File: src/rtl/mem_write_tracer_pkg.sv
// Shared constants for the data-memory write tracer: default sizing and
// the bit layout of a trace record {seq, addr, data}.
package mips_trace_pkg;

  localparam int DEPTH_DEF = 8;
  localparam int SEQ_W_DEF = 8;

  // Record fields, LSB first: data, then address, then sequence number.
  localparam int DATA_LSB = 0;
  localparam int ADDR_LSB = 32;
  localparam int SEQ_LSB  = 64;
  localparam int REC_W    = 64 + SEQ_W_DEF;

  function automatic int rec_width(input int seq_w);
    return 64 + seq_w;
  endfunction

endpackage

File: src/rtl/mem_write_tracer_if.sv
// Processor write-snoop inputs plus the trace-record output stream.
interface mem_write_tracer_if import mips_trace_pkg::*; #(
  parameter int DEPTH = DEPTH_DEF,
  parameter int SEQ_W = SEQ_W_DEF
) ();

  localparam int CW = $clog2(DEPTH) + 1;

  logic             memwrite;
  logic [31:0]      dataadr;
  logic [31:0]      writedata;
  logic             trace_en;
  logic             out_valid;
  logic             out_ready;
  logic [31:0]      out_addr;
  logic [31:0]      out_data;
  logic [SEQ_W-1:0] out_seq;
  logic [CW-1:0]    count;
  logic [7:0]       drop_cnt;

  modport master (
    output memwrite, dataadr, writedata, trace_en, out_ready,
    input  out_valid, out_addr, out_data, out_seq, count, drop_cnt
  );

  modport slave (
    input  memwrite, dataadr, writedata, trace_en, out_ready,
    output out_valid, out_addr, out_data, out_seq, count, drop_cnt
  );

endinterface

File: src/rtl/mem_write_tracer_fifo.sv
// Synchronous first-word-fall-through FIFO; the head entry is read straight
// from storage so a record written on one edge is visible right after it.
module trace_fifo #(
  parameter int DEPTH = 8,
  parameter int WIDTH = 72
) (
  input  logic                     clk,
  input  logic                     reset,
  input  logic                     push,
  input  logic                     pop,
  input  logic [WIDTH-1:0]         din,
  output logic [WIDTH-1:0]         dout,
  output logic                     full,
  output logic                     empty,
  output logic [$clog2(DEPTH):0]   count
);

  localparam int AW = $clog2(DEPTH);
  localparam logic [AW:0] FULL_CNT = (AW+1)'(DEPTH);

  logic [WIDTH-1:0] mem [DEPTH];
  logic [AW-1:0]    wr_ptr_reg;
  logic [AW-1:0]    rd_ptr_reg;
  logic [AW:0]      count_reg;
  logic             push_ok;
  logic             pop_ok;

  assign empty   = (count_reg == '0);
  assign full    = (count_reg == FULL_CNT);
  assign pop_ok  = pop && !empty;
  // A full FIFO still accepts a push when the head leaves on the same edge.
  assign push_ok = push && (!full || pop_ok);
  assign dout    = mem[rd_ptr_reg];
  assign count   = count_reg;

  always_ff @(posedge clk) begin
    if (push_ok) begin
      mem[wr_ptr_reg] <= din;
    end
  end

  // Pointers wrap naturally because DEPTH is a power of two.
  always_ff @(posedge clk) begin
    if (reset) begin
      wr_ptr_reg <= '0;
      rd_ptr_reg <= '0;
      count_reg  <= '0;
    end else begin
      if (push_ok) wr_ptr_reg <= wr_ptr_reg + 1'b1;
      if (pop_ok)  rd_ptr_reg <= rd_ptr_reg + 1'b1;
      case ({push_ok, pop_ok})
        2'b10:   count_reg <= count_reg + 1'b1;
        2'b01:   count_reg <= count_reg - 1'b1;
        default: count_reg <= count_reg;
      endcase
    end
  end

endmodule

File: src/rtl/mem_write_tracer.sv
// Captures processor data-memory writes into a trace FIFO, tagging each with
// a sequence number; writes lost to a full FIFO leave gaps and bump drop_cnt.
module mem_write_tracer import mips_trace_pkg::*; #(
  parameter int DEPTH = DEPTH_DEF,
  parameter int SEQ_W = SEQ_W_DEF
) (
  input  logic               clk,
  input  logic               reset,
  mem_write_tracer_if.slave  bus
);

  localparam int RW = rec_width(SEQ_W);
  localparam int CW = $clog2(DEPTH) + 1;

  logic             capture;
  logic             pop;
  logic             push;
  logic             full;
  logic             empty;
  logic [RW-1:0]    din;
  logic [RW-1:0]    dout;
  logic [CW-1:0]    fifo_count;
  logic [SEQ_W-1:0] seq_reg;
  logic [7:0]       drop_reg;

  assign capture = bus.memwrite && bus.trace_en;
  assign pop     = !empty && bus.out_ready;
  assign push    = capture && (!full || pop);
  assign din     = {seq_reg, bus.dataadr, bus.writedata};

  trace_fifo #(
    .DEPTH (DEPTH),
    .WIDTH (RW)
  ) u_fifo (
    .clk   (clk),
    .reset (reset),
    .push  (push),
    .pop   (pop),
    .din   (din),
    .dout  (dout),
    .full  (full),
    .empty (empty),
    .count (fifo_count)
  );

  // Sequence advances on every capture, kept or dropped, so drops show as gaps.
  always_ff @(posedge clk) begin
    if (reset) begin
      seq_reg  <= '0;
      drop_reg <= '0;
    end else begin
      if (capture) seq_reg <= seq_reg + 1'b1;
      if (capture && full && !pop && drop_reg != 8'hFF) drop_reg <= drop_reg + 8'd1;
    end
  end

  assign bus.out_valid = !empty;
  assign bus.out_addr  = dout[ADDR_LSB +: 32];
  assign bus.out_data  = dout[DATA_LSB +: 32];
  assign bus.out_seq   = dout[SEQ_LSB +: SEQ_W];
  assign bus.count     = fifo_count;
  assign bus.drop_cnt  = drop_reg;

endmodule

File: src/flat_wrapper.sv
// flat-port wrapper written by rule: the top's interface ports become plain ports
module mem_write_tracer_flat import mips_trace_pkg::*;
#(
  parameter int DEPTH = DEPTH_DEF,
  parameter int SEQ_W = SEQ_W_DEF
)
  (clk, reset, bus_memwrite, bus_dataadr, bus_writedata, bus_trace_en, bus_out_ready, bus_out_valid, bus_out_addr, bus_out_data, bus_out_seq, bus_count, bus_drop_cnt);
  mem_write_tracer_if #(.DEPTH(DEPTH), .SEQ_W(SEQ_W)) bus_i ();
  input  logic clk;
  input  logic reset;
  input wire logic [$bits(bus_i.memwrite)-1:0] bus_memwrite;
  input wire logic [$bits(bus_i.dataadr)-1:0] bus_dataadr;
  input wire logic [$bits(bus_i.writedata)-1:0] bus_writedata;
  input wire logic [$bits(bus_i.trace_en)-1:0] bus_trace_en;
  input wire logic [$bits(bus_i.out_ready)-1:0] bus_out_ready;
  output wire logic [$bits(bus_i.out_valid)-1:0] bus_out_valid;
  output wire logic [$bits(bus_i.out_addr)-1:0] bus_out_addr;
  output wire logic [$bits(bus_i.out_data)-1:0] bus_out_data;
  output wire logic [$bits(bus_i.out_seq)-1:0] bus_out_seq;
  output wire logic [$bits(bus_i.count)-1:0] bus_count;
  output wire logic [$bits(bus_i.drop_cnt)-1:0] bus_drop_cnt;
  assign bus_i.memwrite = bus_memwrite;
  assign bus_i.dataadr = bus_dataadr;
  assign bus_i.writedata = bus_writedata;
  assign bus_i.trace_en = bus_trace_en;
  assign bus_i.out_ready = bus_out_ready;
  assign bus_out_valid = bus_i.out_valid;
  assign bus_out_addr = bus_i.out_addr;
  assign bus_out_data = bus_i.out_data;
  assign bus_out_seq = bus_i.out_seq;
  assign bus_count = bus_i.count;
  assign bus_drop_cnt = bus_i.drop_cnt;
  mem_write_tracer #(.DEPTH(DEPTH), .SEQ_W(SEQ_W)) u_core (.clk(clk), .reset(reset), .bus(bus_i));
endmodule
File: config.mk
export PLATFORM = ihp-sg13g2
export DESIGN_NAME = mem_write_tracer_flat
export DESIGN_NICKNAME = d
export VERILOG_FILES = /design/src/rtl/mem_write_tracer_pkg.sv /design/src/rtl/mem_write_tracer_if.sv /design/src/rtl/mem_write_tracer_fifo.sv /design/src/rtl/mem_write_tracer.sv /design/src/flat_wrapper.sv
export SDC_FILE = /design/constraint.sdc
export NUM_CORES = 1
export LEC_CHECK = 0
export BUFFER_PORTS_ARGS = -buffer_cell sg13g2_buf_4
export CELL_PAD_IN_SITES_DETAIL_PLACEMENT = 1
export CELL_PAD_IN_SITES_GLOBAL_PLACEMENT = 2
export CORE_UTILIZATION = 48
export CTS_CLUSTER_SIZE = 5
export DETAILED_ROUTE_END_ITERATION = 8
export PLACE_DENSITY = 0.88
export SYNTH_ARGS = -nofsm -noshare
export SYNTH_HDL_FRONTEND = slang
export SYNTH_SLANG_ARGS = --single-unit
File: constraint.sdc
create_clock -name clk -period 2 [get_ports clk]
set_clock_uncertainty 0.15 [all_clocks]
set_input_delay 0.4 -clock clk [delete_from_list [all_inputs] [get_ports clk]]
set_output_delay 0.4 -clock clk [all_outputs]
set_load 0.02 [all_outputs]
==> run summary, run 1 <==
DRT Pass-1 Iters -> 4
CTS max path bufs -> 4
max-fanout violation count -> 1
core box area -> 107,000 µm²
first-pass GRT wire length -> 147,500 µm
FF-to-FF setup slack -> 0.21 ns
Leak Pwr -> 2919 nW
latest clock arrival within the worst-skew pair -> 0.40 ns
commonest non-fill, non-tap cells in the layout -> mux2_1 (639), tiehi (605), dfrbpq_1 (603)
clock slew seen by the registers of the worst setup and hold paths -> 0.02 ns
Die Height -> 364.7 µm
fin crit share -> 97.22%
post-synthesis simple-gate area fraction -> 1.802%
mux cell area share after synthesis -> 33.30%
Hold WC Path Type -> in2reg
CP startpoint kind -> flip-flop
slowest stage delay, CP -> 0.23 ns
RSZ-0062 raised after global routing -> yes
Core Util, Final -> 62.48%
Slew Limit Fails -> 0
Worst setup endpoint -> bus_out_seq[6]
# IOs -> 154
die width -> 364.7 µm
PortBufs -> 153
number of routed nets with antenna violations -> 0
failing checks -> max-fanout violations
DR WL/cell -> 36.68 µm
worst slack at placement -> 0.05804 ns
endpoints failing hold -> 0
hpwl dp -> 67,900 µm
CP max-delay cell -> mux4_1
H-tree lvl count -> 5
kind of critical path -> reg2out
Reg-to-Reg End -> u_core.u_fifo.mem[1][3]$_DFFE_PP_
initial antenna violation count -> 0
Top cell by count, worst path -> buf_8
Root Buffer -> buf_16
cells after synthesis -> 1,736
total congestion overflow -> 0
nets@finish -> 2,757
vias in the first global route -> 18,540
top post-synthesis cells by area -> dfrbpq_1 (57%), mux2_1 (23%), mux4_1 (11%)
most common cell after layout, fill and taps aside -> mux2_1
DRT iter0 DRCs -> 601
Synth top area share -> 56.82%
leading area contributor after synthesis -> dfrbpq_1
standard-cell rows -> 86
proportion of synthesized chip area in sequential cells -> 56.82%
Compound-Gate Fraction of Synth Area -> 0.3199%
combinational family with the most area after synthesis -> multiplexers
die area -> 133,000 µm²
Max-slew headroom -> 90.48%
fraction of layout cells with a size suffix above 1 -> 19.61%
Synth Cell Area -> 52,170 µm²
flops & latches, synth -> 605
largest net degree at the start of global routing -> 17
CTS tree -> done
Fmax achieved -> 514.3 MHz
gr usage total -> 9.599%
Starting Density -> 48.73%
Largest register FFs -> 576
Setup violations, final -> 0
final wirelength -> 98,790 µm
Worst EP required -> 1.45 ns
Ys Warns -> 1
vias per inst -> 5.985
main flop type after synthesis -> dfrbpq_1
CP arrival -> 1.39 ns
Placer Congestion -> 0.4778
worst slew pin tran -> 0.2386 ns
via count -> 16,120
Power Density -> 581.0 nW/µm²
Num Clock Sinks -> 605
peak supply drop -> 15.58 mV
Syn Area/Cell -> 30.05 µm²
critical-path maximum fanout -> 5
clock buffer count from CTS -> 170
Tap Cells -> 0
CP cell instances -> buf_8 -> buf_8 -> buf_16 -> buf_8 -> mux4_1 -> mux2_1 -> buf_4
P&R area growth vs syn -> 28.21%
reg-to-reg critical path startpoint -> u_core.u_fifo.count[0]$_SDFFE_PP0P_
ant diodes -> 0
status -> complete, but fails checks
synth unique cells -> 34
drt drc -> 0
Final WS setup -> 0.05551 ns
CP endpoint kind -> output pin
XOR/XNOR Fraction of Synth Area -> 0.3061%
max-cap check violation count -> 0
r2r worst-path depth -> 8
post-route minimum period -> 1.944 ns
worst min-delay path by stage:
stage	start	end	slack [ns]	cells past startpoint
floorplan	u_core.u_fifo.mem[6][10]$_DFFE_PP_	u_core.u_fifo.mem[6][10]$_DFFE_PP_	0.15	1
global placement	u_core.bus.drop_cnt[5]$_SDFFE_PP0P_	u_core.bus.drop_cnt[5]$_SDFFE_PP0P_	0.14	2
detailed placement	u_core.bus.drop_cnt[5]$_SDFFE_PP0P_	u_core.bus.drop_cnt[5]$_SDFFE_PP0P_	0.15	2
CTS	bus_dataadr[20]	u_core.u_fifo.mem[0][52]$_DFFE_PP_	0.002	2
global route	bus_dataadr[22]	u_core.u_fifo.mem[1][54]$_DFFE_PP_	0.001	2
finish	bus_dataadr[26]	u_core.u_fifo.mem[4][58]$_DFFE_PP_	0.08	2
per-stage QoR:
| step | cell area [µm²] | cells | total power, mW | TNS [ns] | hold WS, ns |
|---|---|---|---|---|---|
| 2_1_floorplan | 56550 | 2340 | 20.09 | 0 | 0.1485 |
| 3_3_place_gp | 57590 | 2497 | 20.99 | 0 | 0.1419 |
| 3_5_place_dp | 57590 | 2497 | 21.09 | 0 | 0.1506 |
| 4_1_cts | 66100 | 2678 | 38.87 | -0.1270 | 0.002494 |
| 5_1_grt | 66880 | 2693 | 39.80 | -1.600 | 0.0009527 |
| 6_report | 66880 | 2693 | 38.86 | 0 | 0.07700 |
critical path, delay by kind of cell, from the launching register on:
family | cells | cell delay (ns)
multiplexers | 2 | 0.37
flip-flops | 1 | 0.20
buffers and inverters | 5 | 0.44
cell type report:
type,count,area [µm²]
clock buffers,177,8029
fillers,5492,40160
inverters,6,32.66
multi-input cells,921,18670
flip-flops and latches,605,29640
tie cells,605,4391
repair buffers,379,6120
logic make-up after synthesis:
family,after synthesis
AND/OR/NAND/NOR,94
AO/OA/AOI/OAI,17
multiplexers,799
XOR/XNOR,11
flip-flops,605
buffers and inverters,209
other,1
per-layer routing:
layer,part of all wire (%),GRT usage [%],wire length [µm]
Metal2,57,23.90,56210
Metal3,42,15.19,41710
Metal4,0.88,0.09178,874
Metal5,0,0,0
synth_stat cells, drive strengths merged, types with 3 or more instances:
library cell	instances
inv	6
mux4	144
o21ai	4
buf	203
nor2b	6
and4	4
nor4	8
mux2	655
nor2	28
dfrbpq	605
a21oi	10
nand2b	5
nand2	11
nand3	6
nor3	9
or4	5
nand4	3
or3	4
xor2	9
power breakdown:
group | switching [mW] | internal [mW] | total (mW)
clock network | 4.85 | 12.8 | 17.7
registers | 0.419 | 17.8 | 18.2
logic | 1.21 | 1.73 | 2.94
what timing repair did:
item,4_1_cts,5_1_grt
hold buffers,1,6
setup buffers,3,10
gates resized for setup,57,70
hold endpoints to repair,3,28
endpoints found under the setup margin,72,70
Note: power is estimated with default switching activity, not from simulation.
==> inputs of run 2 (changes only) <==
--- a/config.mk
+++ b/config.mk
@@ -8,10 +8,11 @@
 export BUFFER_PORTS_ARGS = -buffer_cell sg13g2_buf_4
 export CELL_PAD_IN_SITES_DETAIL_PLACEMENT = 1
 export CELL_PAD_IN_SITES_GLOBAL_PLACEMENT = 2
-export CORE_UTILIZATION = 48
+export CORE_UTILIZATION = 25
 export CTS_CLUSTER_SIZE = 5
 export DETAILED_ROUTE_END_ITERATION = 8
-export PLACE_DENSITY = 0.88
+export HOLD_SLACK_MARGIN = 0.1
+export PLACE_DENSITY = 0.54
 export SYNTH_ARGS = -nofsm -noshare
 export SYNTH_HDL_FRONTEND = slang
 export SYNTH_SLANG_ARGS = --single-unit
==> run 2 against run 1 <==
Clock power hardly changed. First-iteration DRC count is 5.3% lower. Final cell count is 2.4% higher. Utilization is 30 points lower. The run still ends with max-fanout violations unresolved. Highest routed layer unchanged.
==> run summary, run 2 (synthesis gave the netlist of run 1 again) <==
hpwl dp -> 75,090 µm
post-route minimum period -> 1.973 ns
Reg-to-Reg End -> u_core.u_fifo.mem[1][37]$_DFFE_PP_
Placer Congestion -> 0.4677
die width -> 491.8 µm
reg-to-reg critical path startpoint -> u_core.u_fifo.count[0]$_SDFFE_PP0P_
Hold WC Path Type -> reg2reg
latest clock arrival within the worst-skew pair -> 0.40 ns
critical-path maximum fanout -> 8
Hold Path End -> u_core.bus.drop_cnt[5]$_SDFFE_PP0P_
Metal3 Wirelength -> 47,430 µm
ant diodes -> 0
FF-to-FF setup slack -> 0.37 ns
CTS max path bufs -> 4
worst slew pin tran -> 0.3149 ns
Post-Route Setup TNS -> 0 ns
DR WL Metal4 -> 100 µm
Power Density -> 571.7 nW/µm²
Num Clock Sinks -> 605
Largest register FFs -> 576
P&R area growth vs syn -> 30.70%
dpl cell area -> 58,040 µm²
Setup violations, final -> 0
H-tree lvl count -> 5
Leak Pwr -> 9121 nW
GRT Metal2 Usage -> 13.33%
fraction of layout cells with a size suffix above 1 -> 19.80%
vias per inst -> 5.720
initial antenna violation count -> 0
Fmax achieved -> 506.7 MHz
Worst EP required -> 1.45 ns
Tot Pwr -> 38.98 mW
routing usage on Metal3 -> 9.378%
Tap Cells -> 0
clock slew seen by the registers of the worst setup and hold paths -> 0.02 ns
standard-cell rows -> 120
Max-slew headroom -> 87.44%
CP endpoint kind -> output pin
largest net degree at the start of global routing -> 17
first-pass GRT wire length -> 154,300 µm
status -> complete, but fails checks
max-cap check violation count -> 0
GRT Metal4 Usage -> 0%
DR WL/cell -> 37.64 µm
Slew Limit Fails -> 0
CP startpoint kind -> flip-flop
Final Cell Area -> 68,180 µm²
total congestion overflow -> 0
WHS -> 0.1542 ns
DRT iter0 DRCs -> 569
RSZ-0062 raised after global routing -> yes
Die Height -> 491.8 µm
Metal2 wire length -> 56,250 µm
gr usage total -> 5.597%
Root Buffer -> buf_16
die area -> 241,900 µm²
Core Util, Final -> 32.93%
nets@finish -> 2,821
busiest grt layer -> Metal2
number of routed nets with antenna violations -> 0
peak supply drop -> 9.261 mV
kind of critical path -> reg2out
most common cell after layout, fill and taps aside -> mux2_1
endpoints failing hold -> 0
commonest non-fill, non-tap cells in the layout -> mux2_1 (624), tiehi (605), dfrbpq_1 (603)
# IOs -> 154
vias in the first global route -> 18,400
CTS tree -> done
clock buffer count from CTS -> 170
final wirelength -> 103,800 µm
via count -> 15,770
filler cell count -> 13,290
max-fanout violation count -> 1
core box area -> 207,100 µm²
PortBufs -> 153
r2r worst-path depth -> 7
Starting Density -> 25.19%
CP arrival -> 1.42 ns
fin crit share -> 98.67%
drt drc -> 0
HP Start -> u_core.bus.drop_cnt[5]$_SDFFE_PP0P_
DRT Pass-1 Iters -> 4
Cells on Worst Hold Path -> 2
failing checks -> max-fanout violations
-- run 2: cell count changes in the layout (fill, tap and decap cells not counted), sizes merged --
cell	previous run	this run
buf	549	554
dlygate4sd3	7	66
-- run 2: worst max path at each step --
stage / start / to / slack, ns / cells past startpoint
after detailed placement: bus_trace_en / u_core.u_fifo.mem[7][57]$_DFFE_PP_ / -0.03 / 7
after global placement: bus_trace_en / u_core.u_fifo.mem[7][55]$_DFFE_PP_ / -0.02 / 7
final: flip-flop / bus_out_addr[4] / 0.03 / 5
after global routing: flip-flop / bus_out_data[28] / -0.12 / 6
after CTS: flip-flop / bus_out_addr[13] / -0.09 / 6
after floorplan: flip-flop / bus_out_addr[0] / 0.40 / 5
-- run 2: layout make-up --
class	count	area (µm²)	share of cell area, %
Timing Repair Buffer	443	7385	10.83
Tie cell	605	4391	6.440
Clock buffer	177	8029	11.78
Multi-Input combinational cell	921	18700	27.43
Sequential cell	605	29640	43.47
Inverter	6	32.66	0.04790
-- run 2: layer usage --
layer	vias to the layer above	share of wire, %
Metal1	8489	-
Metal2	7244	54
Metal3	36	46
Metal4	0	0.096
Metal5	-	0
-- run 2: worst max-delay path, cell delays in order, from the launching register on --
cell and delay, ns:
dfrbpq_2 0.21, buf_16 0.10, buf_4 0.17, mux4_1 0.26, mux2_1 0.17, buf_4 0.11
-- run 2: report_power, final --
group | switching (mW) | internal [mW]
Combinational | 1.22 | 1.79
Sequential | 0.372 | 17.8
Clock | 4.93 | 12.8
-- run 2: metrics by stage --
step | setup WS [ns] | instances
finish | 0.02657 | 2757
global route | -0.1180 | 2757
CTS | -0.08658 | 2754
detailed placement | -0.02792 | 2505
global placement | -0.01686 | 2505
floorplan | 0.3954 | 2340
-- run 2: what timing repair did --
action	4_1_cts	5_1_grt
cloned	0	0
pin swaps	0	1
setup buffers	6	3
hold buffers	66	0
endpoints found under the setup margin	72	75
resized for setup	122	15
hold endpoints to repair	522	0
==> inputs of run 3 (changes only) <==
--- a/config.mk
+++ b/config.mk
@@ -8,6 +8,7 @@
 export BUFFER_PORTS_ARGS = -buffer_cell sg13g2_buf_4
 export CELL_PAD_IN_SITES_DETAIL_PLACEMENT = 1
 export CELL_PAD_IN_SITES_GLOBAL_PLACEMENT = 2
+export CORE_MARGIN = 17
 export CORE_UTILIZATION = 25
 export CTS_CLUSTER_SIZE = 5
 export DETAILED_ROUTE_END_ITERATION = 8
==> run 3 against run 2 <==
Non-clock buffer count decreased by 2. Worst hold slack gained 0.0094 ns. Combinational power is 3% higher. Via count down 0.16%. Critical path type unchanged. Sequential share of layout area is 0.44 points lower. First-iteration DRC count shrank 9.5%. Register-to-register slack worse by 0.08 ns. Sequential cell count unchanged. Setup slack got worse by 0.043 ns. The run ends with max-fanout violations, negative setup slack unresolved.
==> run summary, run 3 (synthesis gave the netlist of run 1 again) <==
kind of critical path -> reg2out
area of the multi-input gates -> 18,710 µm²
Core Util, Final -> 33.26%
RSZ-0062 raised after global routing -> yes
Root Buffer -> buf_16
DR WL Metal4 -> 233 µm
latest clock arrival within the worst-skew pair -> 0.40 ns
CTS max path bufs -> 4
vias per inst -> 5.714
Int Power -> 32.52 mW
failing checks -> max-fanout violations, negative setup slack
final wirelength -> 104,500 µm
Num Clock Sinks -> 605
Placer Congestion -> 0.4698
commonest non-fill, non-tap cells in the layout -> mux2_1 (616), tiehi (605), dfrbpq_1 (603)
Largest register FFs -> 576
Power Density -> 567.3 nW/µm²
drt drc -> 0
Fmax achieved -> 495.9 MHz
total congestion overflow -> 0
Slew Limit Fails -> 0
core box area -> 207,100 µm²
ant diodes -> 0
critical-path maximum fanout -> 7
nets@finish -> 2,819
DR WL/cell -> 37.94 µm
status -> complete, but fails checks
# IOs -> 154
Starting Density -> 25.19%
P&R area growth vs syn -> 32.03%
clock buffer count from CTS -> 170
switching power total -> 6.543 mW
max-cap check violation count -> 0
clock slew seen by the registers of the worst setup and hold paths -> 0.02 ns
CP arrival -> 1.47 ns
Worst EP required -> 1.45 ns
CP startpoint kind -> flip-flop
Tap Cells -> 0
H-tree lvl count -> 5
peak supply drop -> 9.262 mV
largest net degree at the start of global routing -> 17
PortBufs -> 153
vias in the first global route -> 18,660
DRT Pass-1 Iters -> 4
Buf/Inv on CP -> 4
Setup violations, final -> 1
most common cell after layout, fill and taps aside -> mux2_1
fin crit share -> 100.8%
Final WS setup -> -0.01647 ns
filler cell count -> 13,290
Leak Pwr -> 9092 nW
die area -> 240,900 µm²
WHS -> 0.1636 ns
via count -> 15,740
Clock Power Share -> 45.5%
Sequential Power Share -> 46.6%
Sw Ratio -> 16.75%
CP endpoint kind -> output pin
hpwl dp -> 74,940 µm
Post-Route Setup TNS -> -0.01647 ns
Reg area -> 29,640 µm²
die width -> 490.8 µm
Die Height -> 490.8 µm
Metal2 wire length -> 55,300 µm
gr usage total -> 5.625%
Metal3 Wirelength -> 48,990 µm
number of routed nets with antenna violations -> 0
CP max-delay cell -> mux4_1
Comb pwr share -> 7.9%
CP cell instances -> buf_16 -> buf_2 -> buf_16 -> mux4_1 -> mux2_2 -> buf_4
Max-slew headroom -> 88.79%
Hold WC Path Type -> reg2reg
CP delay by family, top -> multiplexers
first-pass GRT wire length -> 154,700 µm
standard-cell rows -> 120
max-fanout violation count -> 1
endpoints failing hold -> 0
slowest stage delay, CP -> 0.25 ns
worst slew pin tran -> 0.2811 ns
worst slack at placement -> 0.02016 ns
CTS tree -> done
fraction of layout cells with a size suffix above 1 -> 20.40%
post-route minimum period -> 2.016 ns
Top cell by count, worst path -> buf_16
DRT iter0 DRCs -> 515
initial antenna violation count -> 0
-- run 3: what timing repair did --
item,4_1_cts,5_1_grt
resized for setup,135,42
hold buffers,65,0
endpoints found under the setup margin,72,72
hold endpoints to repair,517,0
setup buffers,11,8
-- run 3: metal layers --
layer   part of all wire [%]  vias up  GRT usage (%)
Metal1                     -     8486              -
Metal2                    53     7232          13.06
Metal3                    47       25          9.732
Metal4                  0.22        0              0
Metal5                     0        -              0
-- run 3: final cells by class --
cell class / instances / share of cell area [%]
Sequential cell: 605 / 43.04
Multi-Input combinational cell: 921 / 27.16
Timing Repair Buffer: 441 / 11.72
Clock buffer: 177 / 11.66
Tie cell: 605 / 6.375
Inverter: 6 / 0.04742
-- run 3: path summary, 6_finish.rpt --
path                                                           from                                 end  slack, ns  cells after the start
worst max-delay path                                      flip-flop                    bus_out_data[10]      -0.02                      6
worst min-delay path             u_core.u_fifo.mem[4][65]$_DFFE_PP_  u_core.u_fifo.mem[4][65]$_DFFE_PP_       0.16                      1
worst max register to register  u_core.u_fifo.count[0]$_SDFFE_PP0P_  u_core.u_fifo.mem[5][68]$_DFFE_PP_       0.29                      8
worst min register to register   u_core.u_fifo.mem[4][65]$_DFFE_PP_  u_core.u_fifo.mem[4][65]$_DFFE_PP_       0.16                      1
-- run 3: stage by stage --
stage	power, mW	cells	instance area (µm²)
6_report	39.07	2755	68870
3_5_place_dp	21.18	2496	58110
4_1_cts	39.35	2749	68460
5_1_grt	40.30	2755	68870
2_1_floorplan	20.09	2340	56550
3_3_place_gp	21.13	2496	58110
-- run 3: power groups by stage --
stage | Sequential (mW) | Combinational, mW | Clock, mW
final | 18.2 | 3.09 | 17.8
after CTS | 18.2 | 3.09 | 18.1
after detailed placement | 18.3 | 2.86 | 0
after global placement | 18.3 | 2.85 | 0
after floorplan | 18.2 | 1.93 | 0
after global routing | 18.3 | 3.38 | 18.6
-- run 3: worst register-to-register path, delay by kind of cell (launching register included) --
family / cells / stage delay (ns)
buf+inv: 4 / 0.66
simple gates: 3 / 0.41
mux: 1 / 0.18
flops: 1 / 0.17
